[config.mk]
export PLATFORM = asap7
export DESIGN_NAME = universal_reg
export DESIGN_NICKNAME = d
export VERILOG_FILES = /design/src/rtl/universal_reg.sv
export SDC_FILE = /design/constraint.sdc
export NUM_CORES = 1
export LEC_CHECK = 0
export ABC_AREA = 1
export BUFFER_PORTS_ARGS = -buffer_cell BUFx2_ASAP7_75t_R
export CAP_MARGIN = 40
export CORE_ASPECT_RATIO = 1.1
export CORE_MARGIN = 1
export CORE_UTILIZATION = 55
export CORNER = BC
export CTS_BUF_LIST = BUFx16f_ASAP7_75t_R
export CTS_CLUSTER_DIAMETER = 15
export DETAILED_ROUTE_END_ITERATION = 7
export HOLD_SLACK_MARGIN = 15.0
export PLACE_DENSITY = 0.82
export SYNTH_ARGS = -nofsm -noshare
export SYNTH_HDL_FRONTEND = slang
export SYNTH_SLANG_ARGS = --single-unit
[constraint.sdc]
# times in ps, capacitances in fF
create_clock -name clk -period 201 [get_ports clk]
set_clock_uncertainty 10 [all_clocks]
set_input_delay 0 -clock clk [delete_from_list [all_inputs] [get_ports clk]]
set_output_delay 0 -clock clk [all_outputs]
set_load 0.5 [all_outputs]
[src/rtl/universal_reg.sv]
// Parametrised N-bit register with synchronous reset, enable, parallel load,
// shift, rotate and up/down count modes, plus a registered carry/serial-out bit.
module universal_reg #(
    parameter int unsigned          WIDTH       = 8,
    parameter logic [WIDTH-1:0]     RESET_VALUE = '0
) (
    input  logic             clk,
    input  logic             reset,
    input  logic             en,
    input  logic [2:0]       mode,
    input  logic [WIDTH-1:0] d,
    input  logic             sl_in,
    input  logic             sr_in,
    output logic [WIDTH-1:0] q,
    output logic [WIDTH-1:0] q_bar,
    output logic             cout,
    output logic             zero
);

    typedef enum logic [2:0] {
        M_HOLD = 3'b000,
        M_LOAD = 3'b001,
        M_SHL  = 3'b010,
        M_SHR  = 3'b011,
        M_ROL  = 3'b100,
        M_ROR  = 3'b101,
        M_INC  = 3'b110,
        M_DEC  = 3'b111
    } mode_e;

    logic [WIDTH-1:0] q_q, q_d;
    logic             cout_q, cout_d;
    logic [WIDTH:0]   inc_sum;

    assign inc_sum = {1'b0, q_q} + (WIDTH+1)'(1);

    always_comb begin
        q_d    = q_q;
        cout_d = 1'b0;
        case (mode)
            M_HOLD: begin
                q_d    = q_q;
                cout_d = 1'b0;
            end
            M_LOAD: begin
                q_d    = d;
                cout_d = 1'b0;
            end
            M_SHL: begin
                q_d    = {q_q[WIDTH-2:0], sl_in};
                cout_d = q_q[WIDTH-1];
            end
            M_SHR: begin
                q_d    = {sr_in, q_q[WIDTH-1:1]};
                cout_d = q_q[0];
            end
            M_ROL: begin
                q_d    = {q_q[WIDTH-2:0], q_q[WIDTH-1]};
                cout_d = q_q[WIDTH-1];
            end
            M_ROR: begin
                q_d    = {q_q[0], q_q[WIDTH-1:1]};
                cout_d = q_q[0];
            end
            M_INC: begin
                q_d    = inc_sum[WIDTH-1:0];
                cout_d = inc_sum[WIDTH];
            end
            M_DEC: begin
                q_d    = q_q - WIDTH'(1);
                cout_d = (q_q == '0);
            end
            default: begin
                q_d    = q_q;
                cout_d = 1'b0;
            end
        endcase
    end

    // en gates the update so an unknown mode while disabled never reaches state
    always_ff @(posedge clk) begin
        if (reset) begin
            q_q    <= RESET_VALUE;
            cout_q <= 1'b0;
        end else if (en) begin
            q_q    <= q_d;
            cout_q <= cout_d;
        end
    end

    assign q     = q_q;
    assign cout  = cout_q;
    assign q_bar = ~q_q;
    assign zero  = (q_q == '0);

endmodule

# Word-level counts from Yosys, hierarchy flattened
# Cells that the tools add are included.
# totals
inputBits	16
output_inout_bits	18
regBits	9
wordCells	21
# classes
addsub	2
eq_ne	7
reduce_logical	6
muxes	2
bitwise	2
# op_table
op	n
8-bit case mux with 7 select lines	1
3-bit == test, second input constant	4
8-bit by 1-bit adder with 9-bit output, second input constant	1
8-bit logical NOT	1
8-bit NOT	1
8-bit by 1-bit subtractor with 8-bit output, second input constant	1
3-bit by 2-bit == test with 1-bit output, second input constant	2
2-bit OR reduction	3
1-bit case mux with 5 select lines	1
3-bit by 1-bit == test with 1-bit output, second input constant	1
3-bit logical NOT	1
2-bit AND reduction	1
1-bit NOT	1

# Logic depth before layout (Yosys ltp)
# Gate-level depths: netlist of the first run.
# depth
depth_word	3
depth_mapped	9
depth_no_buf	8

# Least setup slack after synthesis of the first run
# No wires, ideal clock.
# synth_path
path_kind	register to register
from	register q_q[0] (netlist: q[0])
to	register q_q[7] (netlist: q[7])
t_required_ps	175.9
slack_ps	14.9
arrival_ps	160.9
path_stages_with_launch	8
setup_ps	15.1
n_path_buf	0
synth_period_minus_slack_ps	186.1
path_cell_list	DFFHQNx1 NOR2x2 NAND2x2 NOR2x2 AND2x2 NOR2x1 NOR2x1 AOI21x1
# synth_between
elab_chain_cells	2
elab_cells_between_ends	3
cone_classes	add/sub: 2; mux: 1
# synth_lines
item	line	rtl
start: declaration	31	logic [WIDTH-1:0] q_q, q_d;
start signal: assignment	86	q_q <= q_d;
8-bit by 1-bit adder with 9-bit output / 8-bit by 1-bit subtractor with 8-bit output (equally long branches)	35, 70	
8-bit case mux with 7 select lines (*)	40	case (mode)
# Every way passes the cells marked *; elsewhere a longest branch is shown, timed or not.
# A chain may end at the register's enable or synchronous reset.

# Worst setup path in the final report of the first run
# layout_path
from	register q_q[1] (netlist: q[1])
to	register q_q[5] (netlist: q[5])
# Same word-level chain as after synthesis.

==> results.yml, run 1 <==
run_status:
  status: "complete, no violations"
layout:
  area_delta_synth_final_pct: 31.4
  design_area_um2: 25.4
  diodes: 0
  multi_input_area_um2: 14.8
  final_core_util_pct: 76.2
  fin_nets: 242
  regArea_um2: 2.62
  fillers: 162
  drive_gt1_share_pct: 43.1
setup_path:
  slowest_stage: "DFFHQNx1"
  r2r-end: "q[5]$_SDFFE_PP0P_"
  critPathMaxFanout: 5
  crit_chain: "NAND2x2 > NOR2x2 > NAND2x1 > XOR2x2 > AOI21x1 > AOI21x1 > BUFx2"
  slowest_delay_ps: 54
  rr_startpoint: "q[1]$_SDFFE_PP0P_"
  reg2reg_depth: 7
  crit_path_start: "q[1]$_SDFFE_PP0P_"
  arrival_ps: 195
  r2r_slack_ps: 12
  end_kind: "flip-flop"
  startpoint_type: "flip-flop"
  crit_type: "flip-flop to flip-flop"
  required_ps: 208
  path_common_cell: "AOI21x1"
placed_design:
  placed_cell_area_um2: 22.5
  dp_hpwl_um: 326
  pre_cts_ws_ps: 15.9
  routabilityCongestion: 0.474
  io_buffers: 33
power:
  power_leakage_nw: 15.7
  ir_worst_vdd_v: 0.0159
  power.total_uw: 417
  p_per_area_mw_per_mm2: 16400
synth:
  synth.distinct_cells: 28
  synth_top_area_share_pct: 13.6
  synth_common_cells: "21 x NOR2x1, 21 x OAI21x1, 18 x NAND2x1"
  syn-num-nets: 181
  avgSynthCellArea_um2: 0.117
  seq_area_frac_synth_pct: 13.6
  synthTopCellsByArea: "DFFHQNx1 14%, OAI21x1 13%, NOR2x1 9.5%"
  yosys.area.top_type: "DFFHQNx1"
  yosysWarnings: 1
  ys.flop_type: "DFFHQNx1"
  netlist_area_um2: 19.3
  synth_seq_cells: 9
  synth_cells: 165
  async_flop_share_pct: 0
hold_path:
  whs_endpoint: "q[6]$_SDFFE_PP0P_"
  whs_path_depth: 7
  hold_path_class: "input port to flip-flop"
  hp-start: "d[6]"
route:
  routed_wl_um: 421
  vias_per_cell: 6.10
  drcViolationCount: 0
  dr.pass1.iters: 3
  vias: 1640
  drtIter0Drc: 34
  wl_per_cell_um: 1.57
  ant_nets: 0
clock_tree:
  clkLatencyLatePin_ps: 27
  clkTransAtPathRegs_ps: 6
  cts_tree: "done"
  cts_made_buffers: 3
  cts-root-buf: "BUFx16f"
  clockBufferDepth: 2
  h-tree-depth: 1
  clock_sinks: 9
timing:
  fin_crit_sh_pct: 93.9
  slew_headroom_pct: 75.8
  fmax_ghz: 5.30
  hold_violations: 0
  layout_setup_ws_ps: 12.3
  setup_tns_ps: 0
  worst_pin_slew_ps: 77.3
  min_period_ps: 189
  rsz0062_at_grt: "false"
  setup_violations: 0
  drv_slew: 0
die:
  core_area_um2: 33.4
  ios: 34
  die_y_um: 8.22
  dieArea_um2: 62.9
  initial_utilization_pct: 58.0
  die_w_um: 7.66
  rows: 22
global_route:
  grt_pass1_wl_um: 727
  grt.total_usage_pct: 8.89
  grt_overflow: 0
  first_global_vias: 1637
  grt_max_degree: 16
flow_run:
  drv_cap: 0
## kinds of logic after synthesis
logic type      after synthesis  synth area share, %
compound gates               48                 28.6
buf+inv                      27                 9.87
xor+xnor                      6                 4.97
simple gates                 75                 43.0
flops                         9                 13.6
## area by class of cell
class | count | area share (%)
Multi-Input combinational cell | 129 | 58.3
Timing Repair Buffer | 64 | 18.6
Sequential cell | 9 | 10.3
Tap cell | 44 | 5.05
Inverter | 19 | 3.84
Clock buffer | 3 | 3.78
Clock inverter | 1 | 0.172
## worst max-delay path by stage
stage,to,slack [ps],cells past startpoint
after floorplan,q[7]$_SDFFE_PP0P_,15,7
final,q[5]$_SDFFE_PP0P_,12,7
after global routing,q[4]$_SDFFE_PP0P_,5,7
after detailed placement,q[7]$_SDFFE_PP0P_,16,7
after global placement,q[7]$_SDFFE_PP0P_,19,7
after CTS,q[5]$_SDFFE_PP0P_,14,7
## repair_timing
item                      in CTS  in global routing
resized for setup              0                  0
hold buffers                  27                  0
hold endpoints to repair       9                  0
setup buffers                  0                  0
## power by group
group          internal [mW]  switching, mW  leakage (nW)  total [mW]
Combinational         0.0683         0.0856          13.3       0.154
Sequential            0.0759         0.0109          1.46      0.0867
Clock                  0.137         0.0394         0.995       0.176
Total                  0.281          0.136          15.7       0.417
## routing by layer
| metal | vias to the layer above | track usage (%) | wire (um) |
|---|---|---|---|
| M7 | - | 0 | 0 |
| M6 | 0 | 0 | 0 |
| M5 | 0 | 3.80 | 21 |
| M4 | 22 | 2.30 | 33 |
| M3 | 86 | 19.2 | 226 |
| M2 | 869 | 17.5 | 139 |
| M1 | 663 | - | - |
## through the flow
step / std cells / hold WS [ps]
5_1_grt: 269 / 17.9
2_1_floorplan: 165 / -3.59
3_3_place_gp: 238 / 9.35
3_5_place_dp: 238 / 9.48
6_report: 269 / 16.9
4_1_cts: 269 / 16.3
## critical path, delay by kind of cell (launching register included)
kind | cells | cell delay (ps)
xor+xnor | 1 | 28
flops | 1 | 54
buf+inv | 1 | 13
compound gates | 2 | 17
simple gates | 3 | 54
## layout by cell type, fill, tap and decap left out
cell type and n:
DFFHQNx1 9, AND4x1 2, INVx1 14, NOR2x2 5, NAND3x1 8, INVx4 1
BUFx2 60, AND2x2 3, INVx3 2, NAND2x1 18, AOI211x1 1, INVx2 3
AOI22x1 1, BUFx16f 3, NOR3x1 6, XOR2x2 6, OA21x2 3, AND3x1 3
AO21x1 7, AOI221x1 1, NAND2x2 7, OR3x1 1, NOR2x1 21, OR4x1 1
OAI21x1 21, BUFx3 4, AOI21x1 14
## registers in the layout (all words and copies together), names as in the netlist
signal,count
q,8
cout,1
(Power assumes the default switching activity.)
==> run 2: changes to the inputs <==
--- a/config.mk
+++ b/config.mk
@@ -8,15 +8,17 @@
 export ABC_AREA = 1
 export BUFFER_PORTS_ARGS = -buffer_cell BUFx2_ASAP7_75t_R
 export CAP_MARGIN = 40
+export CELL_PAD_IN_SITES_DETAIL_PLACEMENT = 2
+export CELL_PAD_IN_SITES_GLOBAL_PLACEMENT = 2
 export CORE_ASPECT_RATIO = 1.1
 export CORE_MARGIN = 1
-export CORE_UTILIZATION = 55
+export CORE_UTILIZATION = 34
 export CORNER = BC
 export CTS_BUF_LIST = BUFx16f_ASAP7_75t_R
 export CTS_CLUSTER_DIAMETER = 15
 export DETAILED_ROUTE_END_ITERATION = 7
 export HOLD_SLACK_MARGIN = 15.0
-export PLACE_DENSITY = 0.82
+export PLACE_DENSITY_LB_ADDON = 0.1
 export SYNTH_ARGS = -nofsm -noshare
 export SYNTH_HDL_FRONTEND = slang
 export SYNTH_SLANG_ARGS = --single-unit
==> run 2 against run 1 <==
Worst hold slack worse by 1.2 ps. Routed wire length grew 19%. Cell count increased by 4.8%. Design area grew 1.3%. Clock-buffer cell count unchanged. Highest routed layer unchanged.
==> results.yml, run 2 (same netlist as run 1, synthesis figures left out) <==
run_status:
  status: "complete, no violations"
die:
  rows: 29
  initial_utilization_pct: 34.7
  die_w_um: 9.19
  dieArea_um2: 91.1
  core_area_um2: 55.8
  ios: 34
  die_y_um: 9.91
placed_design:
  io_buffers: 33
  dp_hpwl_um: 390
  routabilityCongestion: 0.509
layout:
  final_common_cell: "BUFx2"
  fillers: 408
  diodes: 0
  drive_gt1_share_pct: 42.9
  fin_nets: 241
  multi_input_area_um2: 14.8
  final_cell_mix: "59 x BUFx2, 21 x NOR2x1, 21 x OAI21x1"
  area_delta_synth_final_pct: 33.2
  final_core_util_pct: 46.2
  largest_reg_flops: 8
  regArea_um2: 2.62
setup_path:
  cp_top_family: "simple AND/OR/NAND/NOR gates"
  end_kind: "output pin"
  slowest_stage: "DFFHQNx1"
  arrival_ps: 179
  crit_type: "flip-flop to output pin"
  rr_startpoint: "q[1]$_SDFFE_PP0P_"
  reg2reg_depth: 7
  r2r-end: "q[4]$_SDFFE_PP0P_"
  crit_chain: "NAND2x2 > NOR2x2 > NAND3x1 > NOR3x1 > BUFx2"
  r2r_slack_ps: 13
  path_buf_inv: 1
  slowest_delay_ps: 53
  critPathMaxFanout: 5
  startpoint_type: "flip-flop"
  required_ps: 191
global_route:
  grt_max_degree: 12
  grt_overflow: 0
  grt_pass1_wl_um: 816
  grt.total_usage_pct: 7.06
  first_global_vias: 1718
route:
  vias_per_cell: 5.76
  routed_wl_um: 499
  drcViolationCount: 0
  dr.pass1.iters: 2
  ant_nets: 0
  vias: 1625
  wl_per_cell_um: 1.77
  drtIter0Drc: 6
hold_path:
  hp-start: "d[6]"
  whs_path_depth: 7
  hold_path_class: "input port to flip-flop"
  whs_endpoint: "q[6]$_SDFFE_PP0P_"
timing:
  worst_pin_slew_ps: 81.0
  hold_violations: 0
  slew_headroom_pct: 74.7
  setup_violations: 0
  drv_slew: 0
  fin_crit_sh_pct: 93.9
  fmax_ghz: 5.30
  rsz0062_at_grt: "false"
  min_period_ps: 189
  setup_tns_ps: 0
clock_tree:
  clkTransAtPathRegs_ps: 6
  clkLatencyLatePin_ps: 27
  cts-root-buf: "BUFx16f"
  clock_sinks: 9
  cts_resized: 0
  post-cts-setup-buffers: 0
  cts_made_buffers: 3
  clockBufferDepth: 2
  cts_tree: "done"
  h-tree-depth: 1
flow_run:
  drv_cap: 0
power:
  power.total_uw: 417
  ir_worst_vdd_v: 0.00687
  power_leakage_nw: 15.7
  p_per_area_mw_per_mm2: 16200
## run 2: cell count changes in the layout (fill, tap and decap cells not counted), sizes merged
cell	before	now
BUF	67	66
## run 2: layout make-up
| class | instances | share of cell area [%] |
|---|---|---|
| clock inverters | 1 | 0.170 |
| clock buffers | 3 | 3.74 |
| inverters | 19 | 3.79 |
| well taps | 58 | 6.56 |
| flip-flops and latches | 9 | 10.2 |
| repair buffers | 63 | 18.1 |
| multi-input cells | 129 | 57.5 |
## run 2: tightest hold or removal path, stage by stage
cell,delay (ps)
BUFx2,10
BUFx2,12
AND4x1,12
NOR2x1,7
NAND3x1,7
NOR2x1,8
AOI21x1,7
## run 2: routing by layer
layer	wire, um	part of all wire, %	vias to the layer above	global-route usage (%)
M6	0	0	0	0
M7	0	0	-	0
M4	29	5.8	16	2.34
M2	197	39	889	14.8
M5	12	2.4	0	1.54
M3	259	52	59	15.3
M1	-	-	661	-
## run 2: where the power goes
part           switching (mW)  internal, mW  total (mW)
Clock                  0.0387         0.137       0.175
Combinational          0.0871        0.0679       0.155
Sequential             0.0106        0.0759      0.0865
Total                   0.136         0.280       0.417
## run 2: repair_timing
| action | in CTS | in global routing |
|---|---|---|
| hold buffers | 26 | 0 |
| endpoints found under the setup margin | 0 | 0 |
| endpoints found under the hold margin | 9 | 0 |
## run 2: per-stage QoR
| stage | instance area, um^2 | setup WS [ps] | hold slack, ps | instances |
|---|---|---|---|---|
| 5_1_grt | 25.8 | 4.68 | 18.3 | 282 |
| 2_1_floorplan | 19.3 | 14.9 | -3.59 | 165 |
| 3_5_place_dp | 22.9 | 13.8 | 10.3 | 252 |
| 3_3_place_gp | 22.9 | 18.2 | 10.0 | 252 |
| 6_report | 25.8 | 12.4 | 15.7 | 282 |
| 4_1_cts | 25.8 | 11.2 | 16.1 | 282 |
## run 2: worst max path at each step
stage | depth (start not counted) | startpoint | endpoint
finish | 5 | q[1]$_SDFFE_PP0P_ | zero
global route | 7 | q[1]$_SDFFE_PP0P_ | q[4]$_SDFFE_PP0P_
CTS | 5 | q[1]$_SDFFE_PP0P_ | zero
detailed placement | 7 | q[1]$_SDFFE_PP0P_ | q[7]$_SDFFE_PP0P_
global placement | 7 | q[1]$_SDFFE_PP0P_ | q[7]$_SDFFE_PP0P_
floorplan | 7 | q[0]$_SDFFE_PP0P_ | q[7]$_SDFFE_PP0P_
==> run 3: changes to the inputs <==
--- a/config.mk
+++ b/config.mk
@@ -12,7 +12,7 @@
 export CELL_PAD_IN_SITES_GLOBAL_PLACEMENT = 2
 export CORE_ASPECT_RATIO = 1.1
 export CORE_MARGIN = 1
-export CORE_UTILIZATION = 34
+export CORE_UTILIZATION = 37
 export CORNER = BC
 export CTS_BUF_LIST = BUFx16f_ASAP7_75t_R
 export CTS_CLUSTER_DIAMETER = 15
==> constraint.sdc (replaced) <==
# times in ps, capacitances in fF
create_clock -name clk -period 230 [get_ports clk]
set_clock_uncertainty 10 [all_clocks]
set_input_delay 0 -clock clk [delete_from_list [all_inputs] [get_ports clk]]
set_output_delay 0 -clock clk [all_outputs]
set_load 0.5 [all_outputs]
==> run 3 against run 2 <==
Register-to-register slack improved by 17 ps. Total power fell by 12%. Critical path type is now flip-flop to flip-flop. Combinational power fell by 14%. Non-clock buffer count fell by 2. Critical path depth rose by 2. Clock power fell by 10%. Clock-buffer cell count did not move. Utilization rose by 4.8 points. Design area fell by 1.2%. Die area fell by 6.4%. Sequential share of layout area rose by 0.12 points. Sequential power fell by 12%. Largest cell class unchanged.
==> results.yml, run 3 (same netlist as run 1, synthesis figures left out) <==
setup_path:
  required_ps: 238
  arrival_ps: 208
  end_kind: "flip-flop"
  crit_chain: "NOR2x2 > NAND2x2 > XOR2x2 > OAI21x1 > OAI21x1 > AOI21x1 > BUFx2"
  crit_type: "flip-flop to flip-flop"
  slowest_delay_ps: 59
  startpoint_type: "flip-flop"
  slowest_stage: "DFFHQNx1"
  r2r_slack_ps: 30
  critPathMaxFanout: 7
  path_common_cell: "OAI21x1"
  reg2reg_depth: 7
route:
  ant_nets: 0
  drcViolationCount: 0
  vias: 1646
  drtIter0Drc: 35
  wl_per_cell_um: 1.88
  routed_wl_um: 519
  dr.pass1.iters: 2
  vias_per_cell: 5.96
layout:
  drive_gt1_share_pct: 42.3
  regArea_um2: 2.62
  design_area_um2: 25.5
  fillers: 359
  layoutNonFillerInstCount: 276
  final_cell_mix: "60 x BUFx2, 21 x NOR2x1, 21 x OAI21x1"
  diodes: 0
  largest_reg_flops: 8
  final_common_cell: "BUFx2"
  area_delta_synth_final_pct: 31.6
  multi_input_area_um2: 14.8
  fin_nets: 239
global_route:
  first_global_vias: 1785
  grt_overflow: 0
  grt_pass1_wl_um: 837
  grt.total_usage_pct: 8.10
  grt_max_degree: 17
flow_run:
  drv_cap: 0
clock_tree:
  clock_sinks: 9
  clkLatencyLatePin_ps: 28
  post-cts-setup-buffers: 0
  cts-root-buf: "BUFx16f"
  h-tree-depth: 1
  clockBufferDepth: 2
  cts_hold_buf: 27
  clkTransAtPathRegs_ps: 6
  cts_made_buffers: 3
  cts_resized: 0
  cts_tree: "done"
timing:
  drv_slew: 0
  holdWs_ps: 15.9
  fmax_ghz: 4.99
  setup_tns_ps: 0
  hold_violations: 0
  slew_headroom_pct: 74.5
  setup_violations: 0
  min_period_ps: 200
  worst_pin_slew_ps: 81.6
  layout_setup_ws_ps: 29.6
  fin_crit_sh_pct: 87.1
  rsz0062_at_grt: "false"
hold_path:
  whs_path_depth: 7
  hold_path_class: "input port to flip-flop"
placed_design:
  io_buffers: 33
  dp.cells: 245
  pre_cts_ws_ps: 34.2
  routabilityCongestion: 0.504
  dp_hpwl_um: 382
  placed_cell_area_um2: 22.5
power:
  p_switching_uw: 123
  ir_worst_vdd_v: 0.00342
  p_per_area_mw_per_mm2: 14400
  clkPwrFrac_pct: 42.8
  switching_share_pct: 33.4
  pwr-share-comb_pct: 36.4
  intPower_uw: 244
  seq_power_share_pct: 20.8
  power_leakage_nw: 15.5
die:
  ios: 34
  die_w_um: 8.89
  core_area_um2: 50.0
  rows: 27
  die_y_um: 9.58
  dieArea_um2: 85.2
  initial_utilization_pct: 38.7
run_status:
  status: "complete, no violations"
run 3: worst paths after layout:
kind                          start           endpoint
hold reg to reg   cout$_SDFFE_PP0P_  cout$_SDFFE_PP0P_
setup reg to reg  q[0]$_SDFFE_PP0P_  q[4]$_SDFFE_PP0P_
hold / removal                 d[6]  q[6]$_SDFFE_PP0P_
setup / recovery  q[0]$_SDFFE_PP0P_  q[4]$_SDFFE_PP0P_
run 3: final cells by class:
cell class | count | share of cell area [%]
Clock buffer | 3 | 3.78
Sequential cell | 9 | 10.3
Inverter | 19 | 3.84
Clock inverter | 1 | 0.172
Multi-Input combinational cell | 129 | 58.2
Timing Repair Buffer | 61 | 17.5
Tap cell | 54 | 6.19
run 3: worst max-delay path, delay by kind of cell, from the launching register on:
kind,cells,cell delay [ps]
compound gates,3,30
simple gates,2,48
flops,1,59
buf+inv,1,15
xor+xnor,1,26
run 3: metrics by stage:
stage | utilization, % | total power, mW
after floorplan | - | 0.175
after global placement | 45.0 | 0.198
after detailed placement | 45.0 | 0.199
after CTS | 50.9 | 0.367
after global routing | 50.9 | 0.377
final | 50.9 | 0.367
run 3: power by group through the flow:
stage                     clock network [mW]  registers, mW  logic, mW
after floorplan                            0         0.0733      0.102
after global placement                     0         0.0772      0.120
after detailed placement                   0         0.0776      0.122
after CTS                              0.156         0.0765      0.134
after global routing                   0.160         0.0770      0.140
final                                  0.157         0.0764      0.134
run 3: metal layers:
layer,part of all wire [%],routed length (um),vias up,GRT usage (%)
M6,0,0,0,0
M5,4.8,25,0,2.95
M4,5.4,28,24,2.59
M2,38,195,912,15.5
M1,-,-,657,-
M3,52,271,53,18.0
M7,0,0,-,0
